**src/rtl/transition_scan_pkg.sv**
```systemverilog
// Shared state encoding and default parameters for the transition scan controller.
package transition_scan_pkg;

  localparam int unsigned N_CH_DEF    = 4;
  localparam logic [3:0]  WIN_MAX_DEF = 4'd12;
  localparam logic [1:0]  HOLD_DEF    = 2'd3;

  typedef enum logic [2:0] {
    ST_IDLE    = 3'd0,
    ST_SEL     = 3'd1,
    ST_ARM     = 3'd2,
    ST_WAIT_HI = 3'd3,
    ST_DET     = 3'd4,
    ST_ADV     = 3'd5
  } state_t;

endpackage

```
**src/rtl/rr_next_ch.sv**
```systemverilog
// Round-robin channel picker: first enabled channel strictly after last_ch,
// wrapping 3->0; last_ch itself is chosen only when it is the sole enabled one.
module rr_next_ch (
  input  logic [3:0] ch_mask,
  input  logic [1:0] last_ch,
  output logic [1:0] next_ch,
  output logic       any
);

  logic [1:0] idx;

  always_comb begin
    next_ch = last_ch;
    any     = |ch_mask;
    idx     = '0;
    // Walk from farthest to nearest so the nearest enabled channel wins.
    for (int unsigned k = 4; k >= 1; k--) begin
      idx = last_ch + 2'(k);
      if (ch_mask[idx]) next_ch = idx;
    end
  end

endmodule

```
**src/rtl/transition_scan_ctrl.sv**
```systemverilog
// Scans channel pairs round-robin, looking for a 00 -> 11 transition within a
// bounded window; reports detections with a pulse plus a valid/ack handshake.
module transition_scan_ctrl
  import transition_scan_pkg::*;
#(
  parameter int unsigned N_CH    = N_CH_DEF,
  parameter logic [3:0]  WIN_MAX = WIN_MAX_DEF,
  parameter logic [1:0]  HOLD    = HOLD_DEF
) (
  input  logic            clk,
  input  logic            rst,
  input  logic            en,
  input  logic [N_CH-1:0] ch_mask,
  input  logic [N_CH-1:0] in1,
  input  logic [N_CH-1:0] in2,
  input  logic            ack,
  output logic            det_out,
  output logic            det_valid,
  output logic [1:0]      det_ch,
  output logic            overrun,
  output logic            busy,
  output logic [2:0]      ps,
  output logic [3:0]      win_cnt
);

  state_t     state;
  logic [1:0] cur_ch;
  logic [1:0] last_ch;
  logic [1:0] hold_cnt;
  logic [1:0] next_ch;
  logic       any_ch;
  logic [1:0] pair;
  logic       timeout;
  logic       det_enter;
  logic [3:0] win_inc;

  rr_next_ch u_rr (
    .ch_mask (ch_mask),
    .last_ch (last_ch),
    .next_ch (next_ch),
    .any     (any_ch)
  );

  assign pair      = {in1[cur_ch], in2[cur_ch]};
  assign timeout   = (win_cnt == WIN_MAX);
  assign det_enter = (state == ST_WAIT_HI) && !timeout && (pair == 2'b11);
  assign win_inc   = timeout ? win_cnt : win_cnt + 4'd1;
  assign ps        = state;

  always_ff @(posedge clk) begin
    if (rst) begin
      state     <= ST_IDLE;
      busy      <= 1'b0;
      det_out   <= 1'b0;
      det_valid <= 1'b0;
      det_ch    <= '0;
      overrun   <= 1'b0;
      win_cnt   <= '0;
      cur_ch    <= '0;
      last_ch   <= 2'd3;
      hold_cnt  <= '0;
    end else begin
      // A new result takes priority over a same-cycle acknowledge.
      if (det_enter) begin
        det_valid <= 1'b1;
        det_ch    <= cur_ch;
        if (det_valid && !ack) overrun <= 1'b1;
      end else if (ack) begin
        det_valid <= 1'b0;
      end

      case (state)
        ST_IDLE: begin
          if (en && any_ch) begin
            state <= ST_SEL;
            busy  <= 1'b1;
          end
        end
        ST_SEL: begin
          if (!any_ch) begin
            state <= ST_IDLE;
            busy  <= 1'b0;
          end else begin
            cur_ch  <= next_ch;
            win_cnt <= '0;
            state   <= ST_ARM;
          end
        end
        ST_ARM: begin
          if (timeout)             state <= ST_ADV;
          else if (pair == 2'b00)  state <= ST_WAIT_HI;
          else                     win_cnt <= win_inc;
        end
        ST_WAIT_HI: begin
          if (timeout) begin
            state <= ST_ADV;
          end else if (pair == 2'b11) begin
            state    <= ST_DET;
            det_out  <= 1'b1;
            hold_cnt <= HOLD - 2'd1;
          end else begin
            win_cnt <= win_inc;
            if (pair != 2'b00) state <= ST_ARM;
          end
        end
        ST_DET: begin
          if (hold_cnt == '0) begin
            state   <= ST_ADV;
            det_out <= 1'b0;
          end else begin
            hold_cnt <= hold_cnt - 2'd1;
          end
        end
        ST_ADV: begin
          last_ch <= cur_ch;
          state   <= en ? ST_SEL : ST_IDLE;
          busy    <= en;
        end
        default: begin
          state   <= ST_IDLE;
          busy    <= 1'b0;
          det_out <= 1'b0;
        end
      endcase
    end
  end

endmodule

```
**config.mk**
```make
export PLATFORM = asap7
export DESIGN_NAME = transition_scan_ctrl
export DESIGN_NICKNAME = d
export VERILOG_FILES = /design/src/rtl/transition_scan_pkg.sv /design/src/rtl/rr_next_ch.sv /design/src/rtl/transition_scan_ctrl.sv
export SDC_FILE = /design/constraint.sdc
export NUM_CORES = 1
export LEC_CHECK = 0
export ABC_AREA = 0
export BUFFER_PORTS_ARGS = -buffer_cell BUFx2_ASAP7_75t_R
export CAP_MARGIN = 20
export CORE_MARGIN = 1.5
export CORE_UTILIZATION = 30
export CORNER = TC
export CTS_CLUSTER_SIZE = 12
export DETAILED_ROUTE_END_ITERATION = 7
export PLACE_DENSITY = 0.5
export SETUP_SLACK_MARGIN = 40.0
export SYNTH_ARGS = -nofsm -noshare
export SYNTH_HDL_FRONTEND = slang
export SYNTH_SLANG_ARGS = --single-unit
```
**constraint.sdc**
```tcl
# times in ps, capacitances in fF
create_clock -name clk -period 355 [get_ports clk]
set_input_delay 35.5 -clock clk [delete_from_list [all_inputs] [get_ports clk]]
set_output_delay 35.5 -clock clk [all_outputs]
set_load 2 [all_outputs]
```
==> results of run 1 <==
-- path summary, 6_finish.rpt --
kind                            slack (ps)  depth (start not counted)         end
worst min register to register          54                          1     overrun
worst max register to register          47                          6  win_cnt[1]
worst max-delay path                    47                          6  win_cnt[1]
worst min-delay path                    12                          2       ps[2]
-- cell type report --
type,instances,share of cell area (%)
clock buffer,4,1.904
inverter,30,6.041
multi-input combinational,104,48.13
sequential,19,25.02
tap,56,7.354
timing repair buffer,34,11.56
-- through the flow --
stage / instances / hold WS, ps / total power, mW / worst slack (ps)
after global placement: 240 / 53.28 / 0.2535 / 32.76
after global routing: 247 / 11.84 / 0.3104 / 40.44
after CTS: 244 / 10.52 / 0.2960 / 43.72
final: 247 / 11.57 / 0.2993 / 47.11
after floorplan: 161 / 51.96 / 0.2416 / 52.62
after detailed placement: 240 / 54.64 / 0.2549 / 29.10
-- power by group --
part           internal [mW]  switching, mW  total [mW]
Combinational         0.0807         0.0827       0.163
Clock                 0.0205         0.0222      0.0428
Sequential            0.0820         0.0112      0.0932
-- routing by layer --
layer,wire [µm],GRT usage (%)
M7,0,0
M3,199,9.010
M2,156,9.393
M4,31,1.949
M5,15,1.137
M6,0,0
-- registers in the layout (all words and copies together) (netlist names) --
register,cells
busy,1
cur_ch,2
det_ch,2
det_out,1
det_valid,1
hold_cnt,2
last_ch,2
overrun,1
ps,3
win_cnt,4
-- cell usage in the layout (no fill, tap or decap), drive strengths merged, types with 2 or more instances in the layout --
| cell | Yosys | final |
|---|---|---|
| NAND3 | 3 | 3 |
| AND2 | 3 | 3 |
| AND3 | 7 | 7 |
| OR4 | 2 | 2 |
| NAND2 | 18 | 18 |
| OA211 | 13 | 13 |
| OAI22 | 2 | 2 |
| INV | 30 | 30 |
| AND4 | 3 | 3 |
| AOI21 | 2 | 2 |
| DFFHQN | 19 | 19 |
| OAI21 | 3 | 3 |
| AO21 | 12 | 12 |
| NOR2 | 7 | 7 |
| OR3 | 9 | 9 |
| AO22 | 2 | 2 |
| AO32 | 4 | 4 |
| OR5 | 3 | 3 |
| OA21 | 6 | 6 |
| BUF | 8 | 38 |
-- what timing repair did --
action	4_1_cts	5_1_grt
hold endpoints to repair	0	0
setup endpoints to repair	4	4
setup buffers	0	3
gates resized for setup	1	0
-- logic make-up (layout without fill, tap and decap cells) --
| logic type | after synthesis | after routing | share of synthesized area, % |
|---|---|---|---|
| AOI/OAI and AO/OA | 46 | 46 | 27.90 |
| xor gates and xnor gates | 1 | 1 | 0.8744 |
| buffers and inverters | 38 | 68 | 11.53 |
| DFF | 19 | 19 | 30.21 |
| and+or+nand+nor | 57 | 57 | 29.49 |
-- cells in the mapped netlist (3+ instances only) --
master / number / area, µm²
OR5x1: 3 / 0.3499
AO32x1: 4 / 0.4666
AND4x1: 3 / 0.3062
NAND3x1: 3 / 0.4811
BUFx2: 5 / 0.3645
NAND2x1: 18 / 1.575
AO21x1: 12 / 1.050
OA211x2: 13 / 1.516
OAI21x1: 3 / 0.3499
DFFHQNx1: 19 / 5.540
NOR2x1: 7 / 0.6124
AND2x2: 3 / 0.2624
INVx1: 28 / 1.225
OR3x1: 9 / 0.7873
OA21x2: 6 / 0.6124
AND3x1: 6 / 0.5249
-- critical path: stages, from the launching register on --
cell and delay [ps]:
DFFHQNx2 85, NAND2x1 13, OA211x2 40, OR5x1 57, OA211x2 55, AND3x2 29, AO32x1 31
==> results by group, run 1 <==
STA
  – Tightest Pin Transition: 81.08 ps
  – Final period utilization: 86.73%
  – Minimum clock period: 307.9 ps
  – Final TNS setup: 0 ps
  – Fin. Hold Viols: 0
  – Slew HR: 74.66%
  – Layout Skew: 3.583 ps
  – Max Freq: 3248 MHz
  – Fin. max-slew vios: 0
  – RSZ-0062 raised after global routing: no
  – Final setup viols: 0

Clock network
  – H-tree levels: 1
  – Post-CTS Hold Buffers: 0
  – Worst skew pair latency: 48 ps
  – Num CTS Buffers: 3
  – Clock transition at the registers of the reported paths: 37 ps
  – Clock buffer depth: 2
  – Sink Count: 19
  – Root buffer cell: BUFx2
  – TritonCTS clock tree: done

Global routing
  – Vias in the first global route: 1433
  – Congestion Overflow GR: 0
  – Global-route wire length before repair: 658 µm
  – Total Routing Usage GR: 4.443%
  – Pin count of the biggest net entering global routing: 14

Die
  – Die width: 10.82 µm
  – IO Count: 29
  – Die ar.: 117.1 µm²
  – Row count: 28
  – Initial Util: 31.20%
  – Core area: 58.79 µm²
  – Die Ht: 10.82 µm

Worst setup path
  – Critical Path Source: cur_ch[0]
  – Top fanout value on the critical path: 11
  – RR Startpoint: cur_ch[0]
  – Worst setup SP type: flip-flop
  – Setup CP Type: reg2reg
  – Worst Setup End Kind: flip-flop
  – WP data arrival: 360 ps
  – CP required: 407 ps

Place
  – HPWL Detailed: 319.4 µm
  – # port buffers: 28
  – GP Congestion: 0.4902
  – Dpl cell area: 21.51 µm²

Route
  – Total wire length: 403 µm
  – Routed Antenna Nets: 0
  – DR vias: 1488
  – DRC violation count after routing: 0
  – DR iter-0 viols: 33
  – DR vias/cell: 6.024
  – Drt pass-1 iters: 2
  – Mean routed wirelength per cell: 1.632 µm

Power and ir drop
  – Leakage power: 19.01 nW
  – VDD IR max: 0.002975 V
  – P per Cell Area: 13480 nW/µm²

Yosys
  – #FFs+latches synth: 19
  – Net Count, Synth: 177
  – Synth Area per Inst: 0.1139 µm²
  – Post-Synthesis Cell Area: 18.34 µm²
  – Post-Synthesis Cells: 161
  – Post-synth top flop: DFFHQNx1
  – Yosys warnings: 1
  – Sequential fraction of the synthesis area: 30.21%
  – Ys async rst share: 0%
  – Netlist cell types: 30

Flow run
  – Max-cap violation count: 0

Cells and area
  – Area delta synth->final: 21.06%
  – Core Util, Final: 37.77%
  – Register area: 5.555 µm²
  – Fin area: 22.21 µm²
  – # fillers: 314
  – Nets: 208
  – Diodes inserted: 0
  – Share of cells above drive strength 1: 35.08%
  – Area of the multi-input gates: 10.69 µm²

Hold path
  – Min-Delay Path Class: in2reg
  – Hold path startpoint: rst

Status
  – Status: finished clean
Note: power is estimated with default switching activity, not from simulation.
==> run 2: changes to the inputs <==
Settings changed: CORE_ASPECT_RATIO set to 1.25, RECOVER_POWER set to 100.
==> run 2 against run 1 <==
Global-route usage shrank 0.26 points. First-iteration DRC count is 12% higher. Largest cell class unchanged. Combinational power about the same. Wire length fell by 1.2%. Cell area is essentially flat. Cell count rose by 2.0%. Largest power group unchanged. Maximum frequency shrank 3.2%. Sequential cell count unchanged. Critical path depth did not move. Sequential share of layout area about the same. Setup slack got worse by 10 ps.
==> results by group, run 2 (synthesis gave the netlist of run 1 again) <==
Clock network
  – Clock transition at the registers of the reported paths: 36 ps (about the same)
  – TritonCTS clock tree: done
  – Post-CTS Hold Buffers: 0 (unchanged)
  – Root buffer cell: BUFx2
  – Clock buffer depth: 2 (unchanged)
  – H-tree levels: 1 (unchanged)
  – Num CTS Buffers: 3 (unchanged)
  – Worst skew pair latency: 48 ps (about the same)
  – Sink Count: 19 (unchanged)

Global routing
  – Global-route wire length before repair: 625 µm (-5.0%)
  – Vias in the first global route: 1419 (-0.98%)
  – Congestion Overflow GR: 0 (unchanged)
  – Pin count of the biggest net entering global routing: 14 (unchanged)
  – Total Routing Usage GR: 4.181% (-0.26 points)

Place
  – HPWL Detailed: 320.9 µm (+0.47%)
  – GP Congestion: 0.5081 (+3.7%)
  – # port buffers: 28 (unchanged)
  – DP Cell Count: 246 (+2.5%)

Worst setup path
  – Worst setup SP type: flip-flop
  – Top fanout value on the critical path: 10 (-1)
  – Crit-path slowest cell: DFFHQNx1
  – Cells along the critical path: INVx1, OR3x1, OR5x1, OA211x2, AND3x1, AO32x1
  – WP data arrival: 364 ps (+4 ps)
  – CP required: 401 ps (-6 ps)
  – CP max stage delay: 60 ps (-25 ps)
  – Worst Setup End Kind: flip-flop
  – Setup CP Type: reg2reg

Die
  – IO Count: 29 (unchanged)
  – Core area: 58.31 µm² (-0.82%)
  – Die Ht: 11.74 µm (+8.5%)
  – Die ar.: 117.3 µm² (+0.24%)
  – Row count: 31 (+11%)
  – Die width: 9.993 µm (-7.6%)
  – Initial Util: 31.46% (+0.26 points)

Route
  – Total wire length: 398 µm (-1.2%)
  – Routed Antenna Nets: 0 (unchanged)
  – DR vias: 1472 (-1.1%)
  – Routed wl M3: 197 µm (-1.0%)
  – Mean routed wirelength per cell: 1.579 µm (-3.2%)
  – DR iter-0 viols: 37 (+12%)
  – Detail Route M4 WL: 35 µm (+13%)
  – DRC violation count after routing: 0 (unchanged)
  – Drt pass-1 iters: 3 (+1)
  – M2 WL: 148 µm (-5.1%)
  – DR vias/cell: 5.841 (-3.0%)
  – Top Layer Used: M5

Cells and area
  – # fillers: 300 (-4.5%)
  – Area delta synth->final: 21.14% (about the same)
  – Largest register FFs: 4 (unchanged)
  – Commonest non-fill, non-tap cell in the layout: BUFx2
  – Final cell count without fillers: 252 (+2.0%)
  – Nets: 207 (-0.48%)
  – Top reg by flops: win_cnt
  – Share of cells above drive strength 1: 33.16% (-1.9 points)
  – Diodes inserted: 0 (unchanged)
  – Most frequent cells in the layout: BUFx2 (33), INVx1 (30), NAND2x1 (18), DFFHQNx1 (18), OA211x2 (13)
  – Area of the multi-input gates: 10.67 µm² (-0.14%)
  – Register area: 5.555 µm² (unchanged)

Power and ir drop
  – Switching Fraction: 38.80% (about the same)
  – Reg power frac: 31.5% (+0.4 points)
  – Comb pwr share: 54.3% (-0.3 points)
  – VDD IR max: 0.002178 V (-27%)
  – Clock Power Share: 14.1% (-0.2 points)
  – Final Power: 0.2942 mW (-1.7%)
  – P per Cell Area: 13240 nW/µm² (-1.8%)
  – NetSw: 0.1142 mW (-1.7%)
  – Int Power: 0.1800 mW (-1.7%)
  – Leakage power: 18.64 nW (-2.0%)

STA
  – Hold Slack: 11.55 ps (-0.01170 ps)
  – Slew HR: 73.43% (-1.2 points)
  – Final period utilization: 89.63% (+2.9 points)
  – Fin. Hold Viols: 0 (unchanged)
  – Layout Skew: 4.320 ps (+0.7374 ps)
  – Fin. max-slew vios: 0 (unchanged)
  – Minimum clock period: 318.2 ps (+10.30 ps)
  – Final TNS setup: 0 ps (unchanged)
  – RSZ-0062 raised after global routing: no
  – Final setup viols: 0 (unchanged)
  – Max Freq: 3143 MHz (-3.2%)
  – Tightest Pin Transition: 85.02 ps (+3.943 ps)

Hold path
  – Min-Delay Path Class: in2reg

Status
  – Status: finished clean

Flow run
  – Max-cap violation count: 0 (unchanged)
[run 2: path summary, 6_finish.rpt]
check,from,cells after the start,slack (ps),to
hold reg to reg,overrun,1,53,overrun
setup reg to reg,ps[2],6,37,win_cnt[1]
hold / removal,rst,2,12,overrun
setup / recovery,ps[2],6,37,win_cnt[1]
[run 2: through the flow]
| step | utilization [%] | setup WS [ps] | area [µm²] |
|---|---|---|---|
| after floorplan | - | 52.62 | 18.34 |
| after global placement | 37.18 | 35.30 | 21.68 |
| after detailed placement | 37.18 | 31.63 | 21.68 |
| after CTS | 37.93 | 43.18 | 22.12 |
| after global routing | 38.11 | 29.23 | 22.22 |
| final | 38.11 | 36.81 | 22.22 |
[run 2: power by group through the flow]
| stage | registers (mW) | logic [mW] | clock network (mW) |
|---|---|---|---|
| final | 0.0928 | 0.160 | 0.0416 |
| after global routing | 0.0936 | 0.168 | 0.0439 |
| after CTS | 0.0940 | 0.158 | 0.0427 |
| after detailed placement | 0.0969 | 0.158 | 0 |
| after global placement | 0.0964 | 0.156 | 0 |
| after floorplan | 0.0933 | 0.148 | 0 |
[run 2: repair_timing]
item,4_1_cts,5_1_grt
pin swaps,0,0
setup endpoints to repair,4,3
resized for setup,1,0
setup buffers,0,2
[run 2: per-layer routing]
layer  GRT usage (%)  vias to the layer above
M6                 0                        0
M4             1.902                       17
M1                 -                      617
M2             7.704                      759
M7                 0                        -
M5             1.641                        0
M3             8.974                       79
[run 2: worst max-delay path, delay by kind of cell, from the launching register on]
| family | cells | cell delay, ps |
|---|---|---|
| simple gates | 3 | 131 |
| compound gates | 2 | 89 |
| flops | 1 | 60 |
| buf+inv | 1 | 34 |
[run 2: area by class of cell]
| cell class | count | area share, % |
|---|---|---|
| flip-flops and latches | 19 | 25.00 |
| well taps | 62 | 8.136 |
| repair buffers | 33 | 11.02 |
| multi-input cells | 104 | 48.03 |
| clock buffers | 4 | 1.903 |
| inverters | 30 | 5.906 |
==> run 3: changes to the inputs <==
Settings changed: GPL_TIMING_DRIVEN set to 0.
==> run 3 against run 2 <==
Die area unchanged. Critical path depth up 2. Via count is 2.9% higher. Sequential share of layout area down 0.47 points. Register-to-register slack got worse by 6 ps. Maximum frequency is 1.9% lower. Utilization grew 0.63 points. Non-clock buffer count grew 6. First-iteration DRC count fell by 38%. Clock skew grew 0.47 ps. Global-route usage barely moved. Count of clock-buffer cells in the layout stayed put. Largest cell class unchanged. Highest routed layer unchanged.
==> results by group, run 3 (synthesis gave the netlist of run 1 again) <==
Worst setup path
  – Critical Path Source: cur_ch[0]
  – CP max stage delay: 60 ps (about the same)
  – WP data arrival: 369 ps (+4 ps)
  – Top fanout value on the critical path: 9 (-1)
  – Cells along the critical path: BUFx2, NAND2x1, OA211x2, OR5x1, OA211x2, BUFx6f, AND3x1, AO32x1
  – Worst setup SP type: flip-flop
  – R2R Setup Slk: 31 ps (-6 ps)
  – Cell mode on critical path: OA211x2
  – CP required: 399 ps (-2 ps)
  – Worst r2r path cells: 8 (+2)
  – Setup CP Type: reg2reg
  – R2r endpoint: win_cnt[1]
  – RR Startpoint: cur_ch[0]
  – Worst Setup End Kind: flip-flop
  – Crit-path slowest cell: DFFHQNx1

Route
  – Routed Antenna Nets: 0 (unchanged)
  – DRC violation count after routing: 0 (unchanged)
  – Total wire length: 407 µm (+2.3%)
  – DR vias/cell: 5.868 (+0.46%)
  – Drt pass-1 iters: 2 (-1)
  – DR vias: 1514 (+2.9%)
  – DR iter-0 viols: 23 (-38%)
  – Mean routed wirelength per cell: 1.578 µm (-0.12%)

Global routing
  – Total Routing Usage GR: 4.188% (+0.0075 points)
  – Vias in the first global route: 1495 (+5.4%)
  – Pin count of the biggest net entering global routing: 11 (-3)
  – Global-route wire length before repair: 639 µm (+2.2%)
  – Congestion Overflow GR: 0 (unchanged)

Cells and area
  – # fillers: 333 (+11%)
  – Area of the multi-input gates: 10.67 µm² (unchanged)
  – Core Util, Final: 38.73% (+0.63 points)
  – Nets: 213 (+2.9%)
  – Register area: 5.540 µm² (-0.26%)
  – Most frequent cells in the layout: BUFx2 (39), INVx1 (30), DFFHQNx1 (19)
  – Area delta synth->final: 23.13%
  – Largest register FFs: 4 (unchanged)
  – Commonest non-fill, non-tap cell in the layout: BUFx2
  – Top reg by flops: win_cnt
  – Share of cells above drive strength 1: 34.69% (+1.5 points)
  – Diodes inserted: 0 (unchanged)

Status
  – Status: finished clean

Clock network
  – PostCTS Resize Cnt: 0 (-1)
  – Num CTS Buffers: 3 (unchanged)
  – Root buffer cell: BUFx2
  – H-tree levels: 1 (unchanged)
  – Clock transition at the registers of the reported paths: 36 ps (about the same)
  – Clock buffer depth: 2 (unchanged)
  – Sink Count: 19 (unchanged)
  – Worst skew pair latency: 47 ps (about the same)
  – TritonCTS clock tree: done

STA
  – Tightest Pin Transition: 81.71 ps (-3.315 ps)
  – Final TNS setup: 0 ps (unchanged)
  – Fin. Hold Viols: 0 (unchanged)
  – Max Freq: 3084 MHz (-1.9%)
  – Hold Slack: 15.15 ps (+3.596 ps)
  – Post-route setup slack: 30.72 ps (-6.089 ps)
  – Final setup viols: 0 (unchanged)
  – Slew HR: 74.47% (+1.0 points)
  – Fin. max-slew vios: 0 (unchanged)
  – Minimum clock period: 324.3 ps (+6.088 ps)
  – Final period utilization: 91.35% (+1.7 points)
  – Layout Skew: 4.792 ps (+0.4716 ps)
  – RSZ-0062 raised after global routing: yes

Hold path
  – Min-Delay Path Class: in2reg
  – Hold Path Cell Cnt: 4 (+2)
  – Hold EP: overrun
  – Hold path startpoint: ack

Power and ir drop
  – P per Cell Area: 13160 nW/µm² (-0.59%)
  – Final Power: 0.2973 mW (+1.0%)
  – Leakage power: 19.10 nW (+2.5%)
  – VDD IR max: 0.002353 V (+8.0%)

Die
  – Core area: 58.31 µm² (unchanged)
  – Initial Util: 31.46% (unchanged)
  – Die width: 9.993 µm (unchanged)
  – Die Ht: 11.74 µm (unchanged)
  – Die ar.: 117.3 µm² (unchanged)
  – Row count: 31 (unchanged)
  – IO Count: 29 (unchanged)

Place
  – HPWL Detailed: 321.5 µm (+0.19%)
  – Setup WS pre-CTS: 35.89 ps (+4.259 ps)
  – # port buffers: 27 (-3.6%)
  – GP Congestion: 0.5267 (+3.7%)

Flow run
  – Max-cap violation count: 0 (unchanged)
[run 3: worst max path at each step]
stage,end,cells after the start
detailed placement,win_cnt[1],8
global placement,win_cnt[3],8
finish,win_cnt[1],8
floorplan,win_cnt[1],8
global route,win_cnt[1],8
CTS,win_cnt[1],8
[run 3: per-layer routing]
metal	routed length, µm	up-vias	GRT usage, %
M1	-	629	-
M2	153	777	7.934
M3	199	87	8.790
M4	33	21	1.763
M5	21	0	1.819
M6	0	0	0
M7	0	-	0
[run 3: power by group]
part / total (mW) / internal, mW / switching (mW) / leakage, nW
logic: 0.175 / 0.0872 / 0.0877 / 14.6
registers: 0.0906 / 0.0817 / 0.00888 / 4.18
clock network: 0.0319 / 0.0115 / 0.0204 / 0.273
total: 0.297 / 0.180 / 0.117 / 19.1
[run 3: per-stage QoR]
step | instances | instance area, µm²
final | 258 | 22.58
after global routing | 258 | 22.58
after CTS | 256 | 22.58
after detailed placement | 250 | 22.12
after global placement | 250 | 22.12
after floorplan | 161 | 18.34
[run 3: timing repair]
action	CTS	global route
hold buffers	0	0
setup buffers	2	2
pin swaps	1	0
setup endpoints to repair	3	1
[run 3: cell type report]
class / count / share of cell area [%]
Timing Repair Buffer: 31 / 10.20
Sequential cell: 19 / 24.53
Inverter: 30 / 5.810
Tap cell: 62 / 8.005
Multi-Input combinational cell: 104 / 47.26
Buffer: 8 / 2.905
Clock buffer: 4 / 1.291
[run 3: critical path: cells and delay by family (launching register included)]
family                 cells  cell delay [ps]
buffers and inverters      2               55
flip-flops                 1               60
AO/OA/AOI/OAI              3              117
AND/OR/NAND/NOR            3               86
